The PDK used here is IHP SG13G2 with a modified .lib file: the timing, capacitance and power values were changed, while the .lef, .gds and wire RC files are unchanged. All results below are for the modified .lib, and differ from what the original PDK gives.

==> config.mk <==
export PLATFORM = ihp-sg13g2
export DESIGN_NAME = cim_xbar_dot
export DESIGN_NICKNAME = d
export VERILOG_FILES = /design/src/rtl/cim_xbar_dot.sv
export SDC_FILE = /design/constraint.sdc
export NUM_CORES = 2
export LEC_CHECK = 0
export BUFFER_PORTS_ARGS = -buffer_cell sg13g2_buf_2
export CAP_MARGIN = 20
export CORE_UTILIZATION = 55
export DETAILED_ROUTE_END_ITERATION = 10
export GPL_TIMING_DRIVEN = 1
export LIB_FILES = /design/modified/sg13g2_stdcell_typ_1p20V_25C.lib
export PLACE_DENSITY = 0.86
export SLEW_MARGIN = 30
export SYNTH_ARGS = -nofsm -noshare
export SYNTH_HDL_FRONTEND = slang
export SYNTH_SLANG_ARGS = --single-unit
==> constraint.sdc <==
create_clock -name vclk -period 19.6
set_input_delay 0.98 -clock vclk [all_inputs]
set_output_delay 0.98 -clock vclk [all_outputs]
set_load 0.02 [all_outputs]
==> src/rtl/cim_xbar_dot.sv <==
// Combinational dot product of a binary input vector against one weight column.
// CIM_XBAR_SIGNED_EN selects two's-complement weights.
module cim_xbar_dot #(
  parameter int DATA_SIZE = 8,
  parameter int XBAR_SIZE = 128,
  parameter int DOT_W     = DATA_SIZE + $clog2(XBAR_SIZE)
) (
  input  logic [XBAR_SIZE-1:0]                in_vec,
  input  logic [XBAR_SIZE-1:0][DATA_SIZE-1:0] col,
  output logic [DOT_W-1:0]                    dot
);

  logic [DOT_W-1:0] sum;
  logic [DOT_W-1:0] wgt_ext;

  always_comb begin
    // NOTE: blocking assignments here build a combinational adder chain;
    // every variable gets a value before the loop so no latch is inferred.
    sum     = '0;
    wgt_ext = '0;
    for (int r = 0; r < XBAR_SIZE; r++) begin
`ifdef CIM_XBAR_SIGNED_EN
      wgt_ext = {{(DOT_W-DATA_SIZE){col[r][DATA_SIZE-1]}}, col[r]};
`else
      wgt_ext = DOT_W'(col[r]);
`endif
      if (in_vec[r]) sum = sum + wgt_ext;
    end
    dot = sum;
  end

endmodule

==> ihp-sg13g2_excerpts/config.mk <==
# From ihp-sg13g2/config.mk (excerpt)
# The design's config.mk overrides what is set with ?=.
export DONT_USE_CELLS += \
sg13g2_lgcp_1 \
sg13g2_sighold \
sg13g2_slgcp_1 \
sg13g2_dfrbp_2
export IO_PLACER_V ?= Metal2
export IO_PLACER_H ?= Metal3
export CORE_MARGIN ?= 17.5
export PLACE_DENSITY ?= 0.65
export MIN_ROUTING_LAYER    ?= Metal2
export MAX_ROUTING_LAYER    ?= Metal5
==> ihp-sg13g2_excerpts/tech.lef <==
# From ihp-sg13g2/lef/sg13g2_tech.lef (excerpt)
LAYER Metal1
  TYPE ROUTING ;
  DIRECTION HORIZONTAL ;
  PITCH 0.42 ;
  WIDTH 0.16 ;
END Metal1
LAYER Metal2
  TYPE ROUTING ;
  DIRECTION VERTICAL ;
  PITCH 0.48 ;
  WIDTH 0.20 ;
END Metal2
LAYER Metal3
  TYPE ROUTING ;
  DIRECTION HORIZONTAL ;
  PITCH 0.42 ;
  WIDTH 0.20 ;
END Metal3
LAYER Metal4
  TYPE ROUTING ;
  DIRECTION VERTICAL ;
  PITCH 0.48 ;
  WIDTH 0.20 ;
END Metal4
LAYER Metal5
  TYPE ROUTING ;
  DIRECTION HORIZONTAL ;
  PITCH 0.42 ;
  WIDTH 0.20 ;
END Metal5
# From ihp-sg13g2/lef/sg13g2_stdcell.lef (excerpt)
SITE CoreSite
  CLASS CORE ;
  SIZE 0.48 BY 3.78 ;
END CoreSite
==> ihp-sg13g2_excerpts/setRC.tcl <==
# From ihp-sg13g2/setRC.tcl (excerpt)
# Resistance in kohm and capacitance in pF, per um of wire. Final timing uses extracted values instead.
set_layer_rc -layer Metal2 -resistance 2.53519E-03 -capacitance 1.69121E-04
set_layer_rc -layer Metal3 -resistance 1.54329E-03 -capacitance 1.82832E-04
set_layer_rc -layer Metal4 -resistance 6.31424E-04 -capacitance 1.66454E-04
set_layer_rc -layer Metal5 -resistance 6.84051E-04 -capacitance 8.57431E-05
set_wire_rc -signal -resistance 2.07259E-03 -capacitance 1.73072E-04
set_wire_rc -clock -resistance 2.48603E-03 -capacitance 1.44812E-04
==> ihp-sg13g2_excerpts/modified/cells.lib <==
/* modified .lib (not the original values) */
/* An excerpt, not the whole library; the values are the modified ones that the flow read. It holds,
   for a selection of cell families, the type with the most total area after synthesis. It also
   covers part of the worst setup path after layout. Delay tables are given for some arcs of that
   path, cut to the rows and columns near its slews and loads. Where several tables fit an arc's
   edges, the slowest sets its delay; tables that set no delay on this path are left out. The other
   tables are samples, cut to their first index points. Everything else is left out. */
/* /design/modified/sg13g2_stdcell_typ_1p20V_25C.lib (modified) */
library (sg13g2_stdcell_typ_1p20V_25C) {
  delay_model : table_lookup;
  capacitive_load_unit (1,pf);
  leakage_power_unit : "1pW";
  time_unit : "1ns";
  voltage_unit : "1V";
  nom_voltage : 1.2;
  power_lut_template (POWER_7x7ds1) {
    variable_1 : input_transition_time;
    variable_2 : total_output_net_capacitance;
  }
  lu_table_template (TIMING_DELAY_7x7ds1) {
    variable_1 : input_net_transition;
    variable_2 : total_output_net_capacitance;
  }
  cell (sg13g2_a21oi_1) {
    area : 9.072;
    cell_leakage_power : 162.557;
    pin (Y) {
      direction : "output";
      function : "!((A1*A2)+B1)";
    }
    pin (A1) {
      direction : "input";
      capacitance : 0.00325503;
    }
    pin (A2) {
      direction : "input";
      capacitance : 0.00329345;
    }
    pin (B1) {
      direction : "input";
      capacitance : 0.00310855;
    }
  }
  cell (sg13g2_a221oi_1) {
    area : 14.5152;
    pin (Y) {
      direction : "output";
      function : "!((A1*A2)+(B1*B2)+C1)";
      timing () {
        related_pin : "B2";
        timing_sense : negative_unate;
        timing_type : combinational;
        when : "(A1 * !A2 * B1 * !C1)";
        cell_rise (TIMING_DELAY_7x7ds1) {
          index_1 ("0.0186, 0.0966, 0.174");
          index_2 ("0.001, 0.0234, 0.039");
          values ( \
            "0.110556, 0.316107, 0.457478", \
            "0.140355, 0.347718, 0.489431", \
            "0.162214, 0.375271, 0.517157" \
          );
        }
      }
    }
    pin (A1) {
      direction : "input";
      capacitance : 0.00320387;
    }
    pin (A2) {
      direction : "input";
      capacitance : 0.00324267;
    }
    pin (B1) {
      direction : "input";
      capacitance : 0.00315849;
    }
    pin (B2) {
      direction : "input";
      capacitance : 0.00326224;
    }
    pin (C1) {
      direction : "input";
      capacitance : 0.00308437;
    }
  }
  cell (sg13g2_and2_1) {
    area : 9.072;
    cell_leakage_power : 200.911;
    pin (X) {
      direction : "output";
      function : "(A*B)";
    }
    pin (A) {
      direction : "input";
      capacitance : 0.00231373;
    }
    pin (B) {
      direction : "input";
      capacitance : 0.00230787;
    }
  }
  cell (sg13g2_and2_2) {
    area : 10.8864;
    pin (X) {
      direction : "output";
      function : "(A*B)";
      timing () {
        related_pin : "B";
        timing_sense : positive_unate;
        timing_type : combinational;
        cell_rise (TIMING_DELAY_7x7ds1) {
          index_1 ("0.0186, 0.0966");
          index_2 ("0.001, 0.0468");
          values ( \
            "0.127845, 0.243043", \
            "0.177579, 0.293821" \
          );
        }
      }
    }
    pin (A) {
      direction : "input";
      capacitance : 0.00231016;
    }
    pin (B) {
      direction : "input";
      capacitance : 0.00232343;
    }
  }
  cell (sg13g2_buf_1) {
    area : 7.2576;
    cell_leakage_power : 131.277;
    pin (X) {
      direction : "output";
      function : "A";
      internal_power () {
        related_pin : "A";
        rise_power (POWER_7x7ds1) {
          index_1 ("0.0186, 0.0966");
          index_2 ("0.001, 0.0234");
          values ( \
            "0.0108574, 0.0116364", \
            "0.0103418, 0.0109803" \
          );
        }
      }
    }
    pin (A) {
      direction : "input";
      capacitance : 0.00172018;
    }
  }
  cell (sg13g2_buf_8) {
    area : 23.5872;
    pin (X) {
      direction : "output";
      function : "A";
      timing () {
        related_pin : "A";
        timing_sense : positive_unate;
        timing_type : combinational;
        cell_fall (TIMING_DELAY_7x7ds1) {
          index_1 ("0.0186, 0.0966");
          index_2 ("0.001, 0.1872");
          values ( \
            "0.0643016, 0.131156", \
            "0.102202, 0.17029" \
          );
        }
      }
    }
    pin (A) {
      direction : "input";
      capacitance : 0.00650999;
    }
  }
  cell (sg13g2_inv_1) {
    area : 5.4432;
    cell_leakage_power : 52.9227;
    pin (Y) {
      direction : "output";
      function : "!(A)";
      timing () {
        related_pin : "A";
        timing_sense : negative_unate;
        timing_type : combinational;
        cell_rise (TIMING_DELAY_7x7ds1) {
          index_1 ("0.0186, 0.0966, 0.174");
          index_2 ("0.001, 0.0234");
          values ( \
            "0.0170687, 0.0704644", \
            "0.0330617, 0.105725", \
            "0.0410512, 0.133655" \
          );
        }
      }
    }
    pin (A) {
      direction : "input";
      capacitance : 0.00212191;
    }
  }
  cell (sg13g2_mux2_1) {
    area : 18.144;
    cell_leakage_power : 226.632;
    pin (X) {
      direction : "output";
      function : "(!S*A0)+(S*A1)";
    }
    pin (A0) {
      direction : "input";
      capacitance : 0.00216883;
    }
    pin (A1) {
      direction : "input";
      capacitance : 0.00225;
    }
    pin (S) {
      direction : "input";
      capacitance : 0.00393924;
    }
  }
  cell (sg13g2_mux2_2) {
    area : 19.9584;
    pin (X) {
      direction : "output";
      function : "(!S*A0)+(S*A1)";
      timing () {
        related_pin : "S";
        timing_sense : negative_unate;
        timing_type : combinational;
        when : "(A0 * !A1)";
        cell_fall (TIMING_DELAY_7x7ds1) {
          index_1 ("0.0186, 0.0966, 0.174");
          index_2 ("0.001, 0.0468, 0.078");
          values ( \
            "0.16156, 0.24094, 0.279356", \
            "0.19525, 0.274885, 0.313103", \
            "0.21677, 0.296209, 0.334596" \
          );
        }
      }
    }
    pin (A0) {
      direction : "input";
      capacitance : 0.00216222;
    }
    pin (A1) {
      direction : "input";
      capacitance : 0.00224271;
    }
    pin (S) {
      direction : "input";
      capacitance : 0.0039329;
    }
  }
  cell (sg13g2_nand2_1) {
    area : 7.2576;
    cell_leakage_power : 69.8712;
    pin (Y) {
      direction : "output";
      function : "!(A*B)";
      internal_power () {
        related_pin : "B";
        rise_power (POWER_7x7ds1) {
          index_1 ("0.0186, 0.0966, 0.174");
          index_2 ("0.001, 0.0234");
          values ( \
            "0.00226342, 0.00243461", \
            "0.00208641, 0.00227666", \
            "0.0022214, 0.0022051" \
          );
        }
      }
    }
    pin (A) {
      direction : "input";
      capacitance : 0.00305909;
    }
    pin (B) {
      direction : "input";
      capacitance : 0.00315681;
    }
  }
  cell (sg13g2_nand3_1) {
    area : 9.072;
    pin (Y) {
      direction : "output";
      function : "!(A*B*C)";
      timing () {
        related_pin : "A";
        timing_sense : negative_unate;
        timing_type : combinational;
        cell_fall (TIMING_DELAY_7x7ds1) {
          index_1 ("0.0186, 0.0966, 0.174");
          index_2 ("0.001, 0.0234");
          values ( \
            "0.0364616, 0.149602", \
            "0.0576191, 0.180177", \
            "0.0710756, 0.209433" \
          );
        }
      }
    }
    pin (A) {
      direction : "input";
      capacitance : 0.00305256;
    }
    pin (B) {
      direction : "input";
      capacitance : 0.00319006;
    }
    pin (C) {
      direction : "input";
      capacitance : 0.00315792;
    }
  }
  cell (sg13g2_nor2_1) {
    area : 7.2576;
    cell_leakage_power : 141.799;
    pin (Y) {
      direction : "output";
      function : "!(A+B)";
      timing () {
        related_pin : "A";
        timing_sense : negative_unate;
        timing_type : combinational;
        cell_fall (TIMING_DELAY_7x7ds1) {
          index_1 ("0.0966, 0.174");
          index_2 ("0.001, 0.0234");
          values ( \
            "0.0478361, 0.11462", \
            "0.061857, 0.14754" \
          );
        }
      }
    }
    pin (A) {
      direction : "input";
      capacitance : 0.00325353;
    }
    pin (B) {
      direction : "input";
      capacitance : 0.00312339;
    }
  }
  cell (sg13g2_o21ai_1) {
    area : 9.072;
    cell_leakage_power : 143.103;
    pin (Y) {
      direction : "output";
      function : "!((A1+A2)*B1)";
      timing () {
        related_pin : "A1";
        timing_sense : negative_unate;
        timing_type : combinational;
        cell_rise (TIMING_DELAY_7x7ds1) {
          index_1 ("0.0186, 0.0966, 0.174");
          index_2 ("0.001, 0.0234");
          values ( \
            "0.0568153, 0.190083", \
            "0.0810461, 0.217627", \
            "0.0968014, 0.2412" \
          );
        }
      }
    }
    pin (A1) {
      direction : "input";
      capacitance : 0.00293325;
    }
    pin (A2) {
      direction : "input";
      capacitance : 0.00290632;
    }
    pin (B1) {
      direction : "input";
      capacitance : 0.00279238;
    }
  }
  cell (sg13g2_or2_1) {
    area : 9.072;
    cell_leakage_power : 127.533;
    pin (X) {
      direction : "output";
      function : "(A+B)";
    }
    pin (A) {
      direction : "input";
      capacitance : 0.00259219;
    }
    pin (B) {
      direction : "input";
      capacitance : 0.00241198;
    }
  }
  cell (sg13g2_or3_1) {
    area : 12.7008;
    pin (X) {
      direction : "output";
      function : "(A+B+C)";
      timing () {
        related_pin : "C";
        timing_sense : positive_unate;
        timing_type : combinational;
        cell_rise (TIMING_DELAY_7x7ds1) {
          index_1 ("0.174, 0.3294");
          index_2 ("0.001, 0.0234, 0.039");
          values ( \
            "0.131579, 0.209333, 0.259122", \
            "0.168128, 0.249875, 0.298963" \
          );
        }
      }
    }
    pin (A) {
      direction : "input";
      capacitance : 0.00272394;
    }
    pin (B) {
      direction : "input";
      capacitance : 0.00265401;
    }
    pin (C) {
      direction : "input";
      capacitance : 0.00252323;
    }
  }
  cell (sg13g2_xnor2_1) {
    area : 14.5152;
    cell_leakage_power : 259.04;
    pin (Y) {
      direction : "output";
      function : "!(A^B)";
      timing () {
        related_pin : "A";
        timing_sense : non_unate;
        timing_type : combinational;
        cell_fall (TIMING_DELAY_7x7ds1) {
          index_1 ("0.0186, 0.0966, 0.174");
          index_2 ("0.001, 0.0234");
          values ( \
            "0.0620091, 0.183942", \
            "0.0987603, 0.231082", \
            "0.122806, 0.271881" \
          );
        }
      }
      internal_power () {
        related_pin : "B";
        rise_power (POWER_7x7ds1) {
          index_1 ("0.0186, 0.0966, 0.174");
          index_2 ("0.001, 0.0234, 0.039");
          values ( \
            "0.0111365, 0.0110902, 0.0108376", \
            "0.0106645, 0.0108852, 0.0108315", \
            "0.0106723, 0.0109047, 0.0108277" \
          );
        }
      }
    }
    pin (A) {
      direction : "input";
      capacitance : 0.00427256;
    }
    pin (B) {
      direction : "input";
      capacitance : 0.00386712;
    }
  }
}
# results with the modified .lib
Word level (Yosys, flattened, before mapping). Index checks and enable logic that the tools add are counted.

Add/subtract/negate cells: 127. Muxes and demuxes: 128.

Operator list (number): 15-bit by 8-bit adder with 15-bit output (127); 15-bit two-way mux (127); 8-bit two-way mux (1).

Register bits: 0. Output and inout bits: 15. Word-level logic and storage cells: 255. Bits of input ports: 1152.

Logic depth before layout (Yosys ltp).
Depth in word-level cells: 255. Mapped depth: 167. Depth with buffers taken out: 102.

Worst setup path before layout. No wires, ideal clock.

Kind: input port to output port. From: in col[8] (netlist name). To: out dot[14]. Stages on the path: 151. Path slack: -1.578 ns. Buffers on the path: 52. Data required time: 18.620 ns. Arrival: 20.198 ns. Cell sequence: buf_8 -> and2_2 -> buf_8 -> mux2_2 -> buf_8 -> a221oi_1 -> buf_8 -> nand3_1 -> buf_4 -> and3_2 -> buf_8 -> nor2_1 -> mux2_1 -> nor4_2 -> and3_1 -> buf_4 -> and4_1 -> buf_4 -> [... 115 more ...] -> buf_8 -> nand4_1 -> buf_8 -> o21ai_1 -> xnor2_1 -> xor2_1 -> buf_8 -> xnor2_1 -> nor3_2 -> xnor2_1 -> xnor2_1 -> mux2_2 -> mux2_1 -> buf_8 -> inv_1 -> xnor2_1 -> a221oi_1 -> nand3_1.

Cells in the longest elaborated chain, start to end: 254.

RTL lines: start: declaration (RTL line 9) `input logic [XBAR_SIZE-1:0][DATA_SIZE-1:0] col,`; 15-bit by 8-bit adder with 15-bit output (*) (RTL line 27) `if (in_vec[r]) sum = sum + wgt_ext;`; 15-bit two-way mux (*) (RTL line 27); 15-bit by 8-bit adder with 15-bit output (RTL line 27); 15-bit two-way mux (*) (RTL line 27); 15-bit by 8-bit adder with 15-bit output (RTL line 27); 15-bit two-way mux (*) (RTL line 27); 15-bit by 8-bit adder with 15-bit output (RTL line 27); 15-bit two-way mux (*) (RTL line 27); [... 238 more ...]; 15-bit by 8-bit adder with 15-bit output (RTL line 27); 15-bit two-way mux (*) (RTL line 27); 15-bit by 8-bit adder with 15-bit output (RTL line 27); 15-bit two-way mux (*) (RTL line 27); 15-bit by 8-bit adder with 15-bit output (RTL line 27); 15-bit two-way mux (*) (RTL line 27); 15-bit by 8-bit adder with 15-bit output (RTL line 27); 15-bit two-way mux (*) (RTL line 27); end: declaration (RTL line 10) `output logic [DOT_W-1:0] dot`.

Every way passes the cells marked *; elsewhere a longest branch is shown, timed or not.

Worst setup path in the final report. Same ends and word-level chain as after synthesis.

Cells and area after synthesis, for the excerpt's cell types.
Cells by type: xnor2_1 (number 1757, total area 25503.2 µm²); nand2_1 (number 1673, total area 12142.0 µm²); buf_1 (number 1354, total area 9826.8 µm²); o21ai_1 (number 1070, total area 9707.0 µm²); a21oi_1 (number 898, total area 8146.7 µm²); nor2_1 (number 1069, total area 7758.4 µm²); mux2_1 (number 286, total area 5189.2 µm²); nand3_1 (number 506, total area 4590.4 µm²); buf_8 (number 159, total area 3750.4 µm²); inv_1 (number 644, total area 3505.4 µm²); and2_1 (number 358, total area 3247.8 µm²); or2_1 (number 201, total area 1823.5 µm²); a221oi_1 (number 115, total area 1669.2 µm²); or3_1 (number 127, total area 1613.0 µm²); mux2_2 (number 5, total area 99.8 µm²); and2_2 (number 2, total area 21.8 µm²); types not in the excerpt (25) (number 3586, total area 43300.7 µm²); all cells (number 13810, total area 141895.2 µm²).

Cell delays on the worst setup path of the routed design. Extracted parasitics: loads include the wires, and delays are computed at the effective capacitance, not at the whole load.

Kind: input port to output port. Input arrival: 0.9800 ns.

Arcs: buf_16 (arc A to X, edge in and out rise to rise, input wire delay 0.0003 ns, input transition 0.0006 ns, load capacitance 0.0140 pF, cell delay 0.0508 ns, arrival at the output 1.0311 ns); and2_2 (arc B to X, edge in and out rise to rise, input wire delay 0.0003 ns, input transition 0.0170 ns, load capacitance 0.0242 pF, cell delay 0.1848 ns, arrival at the output 1.2162 ns); mux2_2 (arc S to X, edge in and out rise to fall, input wire delay 0.0007 ns, input transition 0.0955 ns, load capacitance 0.0174 pF, cell delay 0.2230 ns, arrival at the output 1.4400 ns); a221oi_1 (arc A2 to Y, edge in and out fall to rise, input wire delay 0.0005 ns, input transition 0.0571 ns, load capacitance 0.0087 pF, cell delay 0.2082 ns, arrival at the output 1.6486 ns); buf_2 (arc A to X, edge in and out rise to rise, input wire delay 0.0001 ns, input transition 0.1771 ns, load capacitance 0.0272 pF, cell delay 0.1630 ns, arrival at the output 1.8118 ns); buf_1 (arc A to X, edge in and out rise to rise, input wire delay 0.0004 ns, input transition 0.0699 ns, load capacitance 0.0058 pF, cell delay 0.0873 ns, arrival at the output 1.8995 ns); nand3_1 (arc A to Y, edge in and out rise to fall, input wire delay 0.0001 ns, input transition 0.0350 ns, load capacitance 0.0122 pF, cell delay 0.0984 ns, arrival at the output 1.9980 ns); buf_2 (arc A to X, edge in and out fall to fall, input wire delay 0.0001 ns, input transition 0.1010 ns, load capacitance 0.0240 pF, cell delay 0.1328 ns, arrival at the output 2.1309 ns); and3_2 (arc B to X, edge in and out fall to fall, input wire delay 0.0002 ns, input transition 0.0511 ns, load capacitance 0.0098 pF, cell delay 0.1595 ns, arrival at the output 2.2906 ns); buf_1 (arc A to X, edge in and out fall to fall, input wire delay 0.0001 ns, input transition 0.0476 ns, load capacitance 0.0199 pF, cell delay 0.1138 ns, arrival at the output 2.4045 ns); nor4_2 (arc D to Y, edge in and out fall to rise, input wire delay 0.0006 ns, input transition 0.0714 ns, load capacitance 0.0216 pF, cell delay 0.1895 ns, arrival at the output 2.5946 ns); or3_1 (arc C to X, edge in and out rise to rise, input wire delay 0.0005 ns, input transition 0.2191 ns, load capacitance 0.0161 pF, cell delay 0.1952 ns, arrival at the output 2.7903 ns); [... 117 more ...]; xor2_1 (arc A to X, edge in and out fall to rise, input wire delay 0.0000 ns, input transition 0.0462 ns, load capacitance 0.0157 pF, cell delay 0.2002 ns, arrival at the output 20.6409 ns); buf_2 (arc A to X, edge in and out rise to rise, input wire delay 0.0002 ns, input transition 0.1956 ns, load capacitance 0.0084 pF, cell delay 0.1371 ns, arrival at the output 20.7782 ns); buf_2 (arc A to X, edge in and out rise to rise, input wire delay 0.0001 ns, input transition 0.0368 ns, load capacitance 0.0059 pF, cell delay 0.0738 ns, arrival at the output 20.8520 ns); xnor2_1 (arc A to Y, edge in and out rise to fall, input wire delay 0.0001 ns, input transition 0.0251 ns, load capacitance 0.0134 pF, cell delay 0.1330 ns, arrival at the output 20.9851 ns); nor3_2 (arc B to Y, edge in and out fall to rise, input wire delay 0.0002 ns, input transition 0.1207 ns, load capacitance 0.0200 pF, cell delay 0.1690 ns, arrival at the output 21.1542 ns); nor2_1 (arc A to Y, edge in and out rise to fall, input wire delay 0.0004 ns, input transition 0.1520 ns, load capacitance 0.0083 pF, cell delay 0.0842 ns, arrival at the output 21.2388 ns); a221oi_1 (arc A2 to Y, edge in and out fall to rise, input wire delay 0.0001 ns, input transition 0.0550 ns, load capacitance 0.0117 pF, cell delay 0.2350 ns, arrival at the output 21.4739 ns); xor2_1 (arc A to X, edge in and out rise to rise, input wire delay 0.0002 ns, input transition 0.2126 ns, load capacitance 0.0097 pF, cell delay 0.2486 ns, arrival at the output 21.7228 ns); xnor2_1 (arc A to Y, edge in and out rise to fall, input wire delay 0.0002 ns, input transition 0.1524 ns, load capacitance 0.0039 pF, cell delay 0.1346 ns, arrival at the output 21.8575 ns); a221oi_1 (arc B2 to Y, edge in and out fall to rise, input wire delay 0.0000 ns, input transition 0.0700 ns, load capacitance 0.0053 pF, cell delay 0.1699 ns, arrival at the output 22.0274 ns); nand3_1 (arc C to Y, edge in and out rise to fall, input wire delay 0.0001 ns, input transition 0.1385 ns, load capacitance 0.0078 pF, cell delay 0.1135 ns, arrival at the output 22.1409 ns); buf_8 (arc A to X, edge in and out fall to fall, input wire delay 0.0001 ns, input transition 0.0769 ns, load capacitance 0.0350 pF, cell delay 0.1046 ns, arrival at the output 22.2457 ns).

Arrival: 22.2469 ns. Data required time: 18.6200 ns. Path slack: -3.6269 ns.

# results with the modified .lib
==> impl_summary.txt <==
----------------------------------------------------
[Route]
  Final Routed Wirelength ... 453900 um
  Routed vias ... 112.6k
  Via density per instance ... 6.294
  DRC violations left ... 0
  First DRT Iteration DRCs ... 11.88k
  DR WL/cell ... 25.37 um
  Pre-Repair DR Iteration Count ... 6
  Number of routed nets with antenna violations ... 0

[Timing]
  Highest achievable clock rate ... 43.05 MHz
  Setup slack after layout ... -3627 ps
  Final Slew Violations ... 0
  Worst-margin pin slew ... 445.5 ps
  Max-fanout violation count ... 0
  Min Clock Period, post-route ... 23230 ps
  Count of endpoints failing hold in the final timing report ... 0
  Worst hold-check slack ... 2235 ps
  Setup repair after global routing missed its margin ... true
  Count of endpoints failing setup in the final report ... 10
  Share of the clock period used by the worst path ... 118.5%
  Worst slew margin relative to its limit ... 82.23%

[Floorplan]
  Height of the die ... 542.9 um
  Tapcell count ... 0
  Number of top-level design ports ... 1167
  Area enclosed by the die boundary ... 294800 um2
  Die Width ... 542.9 um
  Area of the placeable core ... 257000 um2
  Starting density of the core ... 55.22%
  Row Count ... 134

[Global route]
  Total global routing track utilization ... 17.09%
  Number of global-route vias before repair ... 94.66k
  Total congestion overflow after global routing ... 0
  Pin count of the biggest net entering global routing ... 9
  Wire length of the first global-routing pass ... 623100 um
  Initial antenna violation count ... 32

[Setup path]
  Start point of the critical path ... col[8]
  Launching element type of the critical path ... primary input
  Crit path top cell by count ... sg13g2_xnor2_1
  Critical Path Slowest Stage Cell ... sg13g2_xnor2_1
  Delay of the slowest cell on the worst path ... 360 ps
  Arrival @ worst endpoint ... 22250 ps
  Capture point of the critical path ... dot[14]
  Setup CP Type ... in2out
  Capturing element type of the critical path ... primary output
  Crit path max fanout ... 6
  Required time worst endpoint ... 18620 ps

[Final layout]
  Post-layout utilization of the core ... 66.26%
  Net count of the finished layout ... 19.03k
  Area growth syn-to-layout ... 20.01%
  Sequential cells ... 0
  Non-filler instance count after layout ... 17.90k
  Count of clock buffers in the final design ... 0
  Ratio of cells with drive above 1 in the final layout ... 11.20%
  Area taken by flip-flops and latches ... 0 um2

[Synthesis]
  Area contributors post-synth ... sg13g2_xnor2_1 (18%), sg13g2_nand2_1 (8.6%), sg13g2_xor2_1 (8.5%), sg13g2_buf_1 (6.9%), sg13g2_o21ai_1 (6.8%)
  Biggest area consumer among synthesized cells ... sg13g2_xnor2_1
  Mean cell area of the mapped netlist ... 10.28 um2
  Area of the mapped netlist ... 141900 um2
  Distinct cell type count of the synthesized netlist ... 41
  Most frequent cell after synthesis ... sg13g2_xnor2_1
  Yosys warning count ... 0
  Synth Net Count ... 14.96k
  Share of the synthesized area in the top cell type ... 17.97%
  Number of instances in the synthesized netlist ... 13.81k
  List of most frequent post-synthesis cells ... sg13g2_xnor2_1 (1757), sg13g2_nand2_1 (1673), sg13g2_buf_1 (1354), sg13g2_o21ai_1 (1070), sg13g2_nor2_1 (1069)
  Register area share after synthesis ... 0%

[Flow run]
  Maxcap violations ... 0

[Run status]
  Violated checks ... negative setup slack
  Result of the run ... finished with violations

[Placement]
  Final estimated routing congestion in global placement ... 0.6237
  IO buf count ... 1167
  Final HPWL from detailed placement ... 353800 um
  Number of cells after detailed placement ... 17.15k
  Worst setup slack after placement ... -2492 ps

[Worst hold path]
  Hold WC Path Type ... in2out

----------------------------------------------------
-- how the worst min path moves through the flow --
stage,start,end,slack (ps),depth (start not counted)
after floorplan,col[1016],dot[0],2140,2
after global placement,col[1016],dot[0],2220,4
after detailed placement,col[1016],dot[0],2230,4
after CTS,col[1016],dot[0],2230,4
after global routing,col[1016],dot[0],2250,4
final,col[1016],dot[0],2240,4
-- kinds of logic (layout without fill, tap and decap cells) --
family | after synthesis | after routing | share of synthesized area, %
AND/OR/NAND/NOR | 5529 | 5529 | 34.17
buffers and inverters | 2844 | 6908 | 17.74
XOR/XNOR | 2587 | 2587 | 26.46
AO/OA/AOI/OAI | 2557 | 2557 | 17.85
multiplexers | 293 | 293 | 3.781
other | 0 | 21 | 0
-- final cells by class --
| type | count | area (um2) |
|---|---|---|
| multi-input combinational | 10970 | 117400 |
| fill | 12260 | 86700 |
| timing repair buffer | 6246 | 49100 |
| inverter | 662 | 3642 |
| antenna | 21 | 114.3 |
-- routing by layer --
| metal | share of wire, % | GRT usage [%] | wire (um) | vias to the layer above |
|---|---|---|---|---|
| Metal1 | - | - | - | 52510 |
| Metal2 | 42 | 40.45 | 191700 | 48640 |
| Metal3 | 39 | 25.19 | 174800 | 10830 |
| Metal4 | 18 | 4.136 | 81890 | 666 |
| Metal5 | 1.2 | 0.3072 | 5505 | - |
-- critical path: cells and delay by family --
| family | cells | cell delay (ps) |
|---|---|---|
| xor gates and xnor gates | 47 | 9190 |
| buffers and inverters | 44 | 5000 |
| and+or+nand+nor | 27 | 3650 |
| AOI/OAI and AO/OA | 18 | 2560 |
| muxes | 5 | 830 |
-- placed cells by master, fill, tap and decap left out, types with 242 or more instances in the layout --
cell type        count
sg13g2_buf_2      1729
sg13g2_nand2_1    1666
sg13g2_a21oi_1     853
sg13g2_nand3_1     506
sg13g2_nand2b_1    242
sg13g2_xor2_1      830
sg13g2_buf_1      4469
sg13g2_o21ai_1    1070
sg13g2_a21o_1      305
sg13g2_xnor2_1    1757
sg13g2_inv_1       643
sg13g2_mux2_1      283
sg13g2_and2_1      351
sg13g2_nor3_1      339
sg13g2_nor2_1     1053
-- what timing repair did --
action / in CTS / in global routing
pin swaps: 379 / 528
setup buffers: 377 / 374
hold buffers: 0 / 0
endpoints found under the setup margin: 10 / 12
resized for setup: 121 / 194
gates cloned: 0 / 0
-- stage by stage --
stage / area (um2) / TNS (ps)
3_5_place_dp: 163300 / -17360
4_1_cts: 166700 / -6714
6_report: 170300 / -26990
3_3_place_gp: 163300 / -10930
5_1_grt: 170300 / -38850
2_1_floorplan: 142100 / -4733
Power is left out: the tool's default activity adds up to more than one toggle a clock period on the data nets, which glitch-free logic cannot reach.
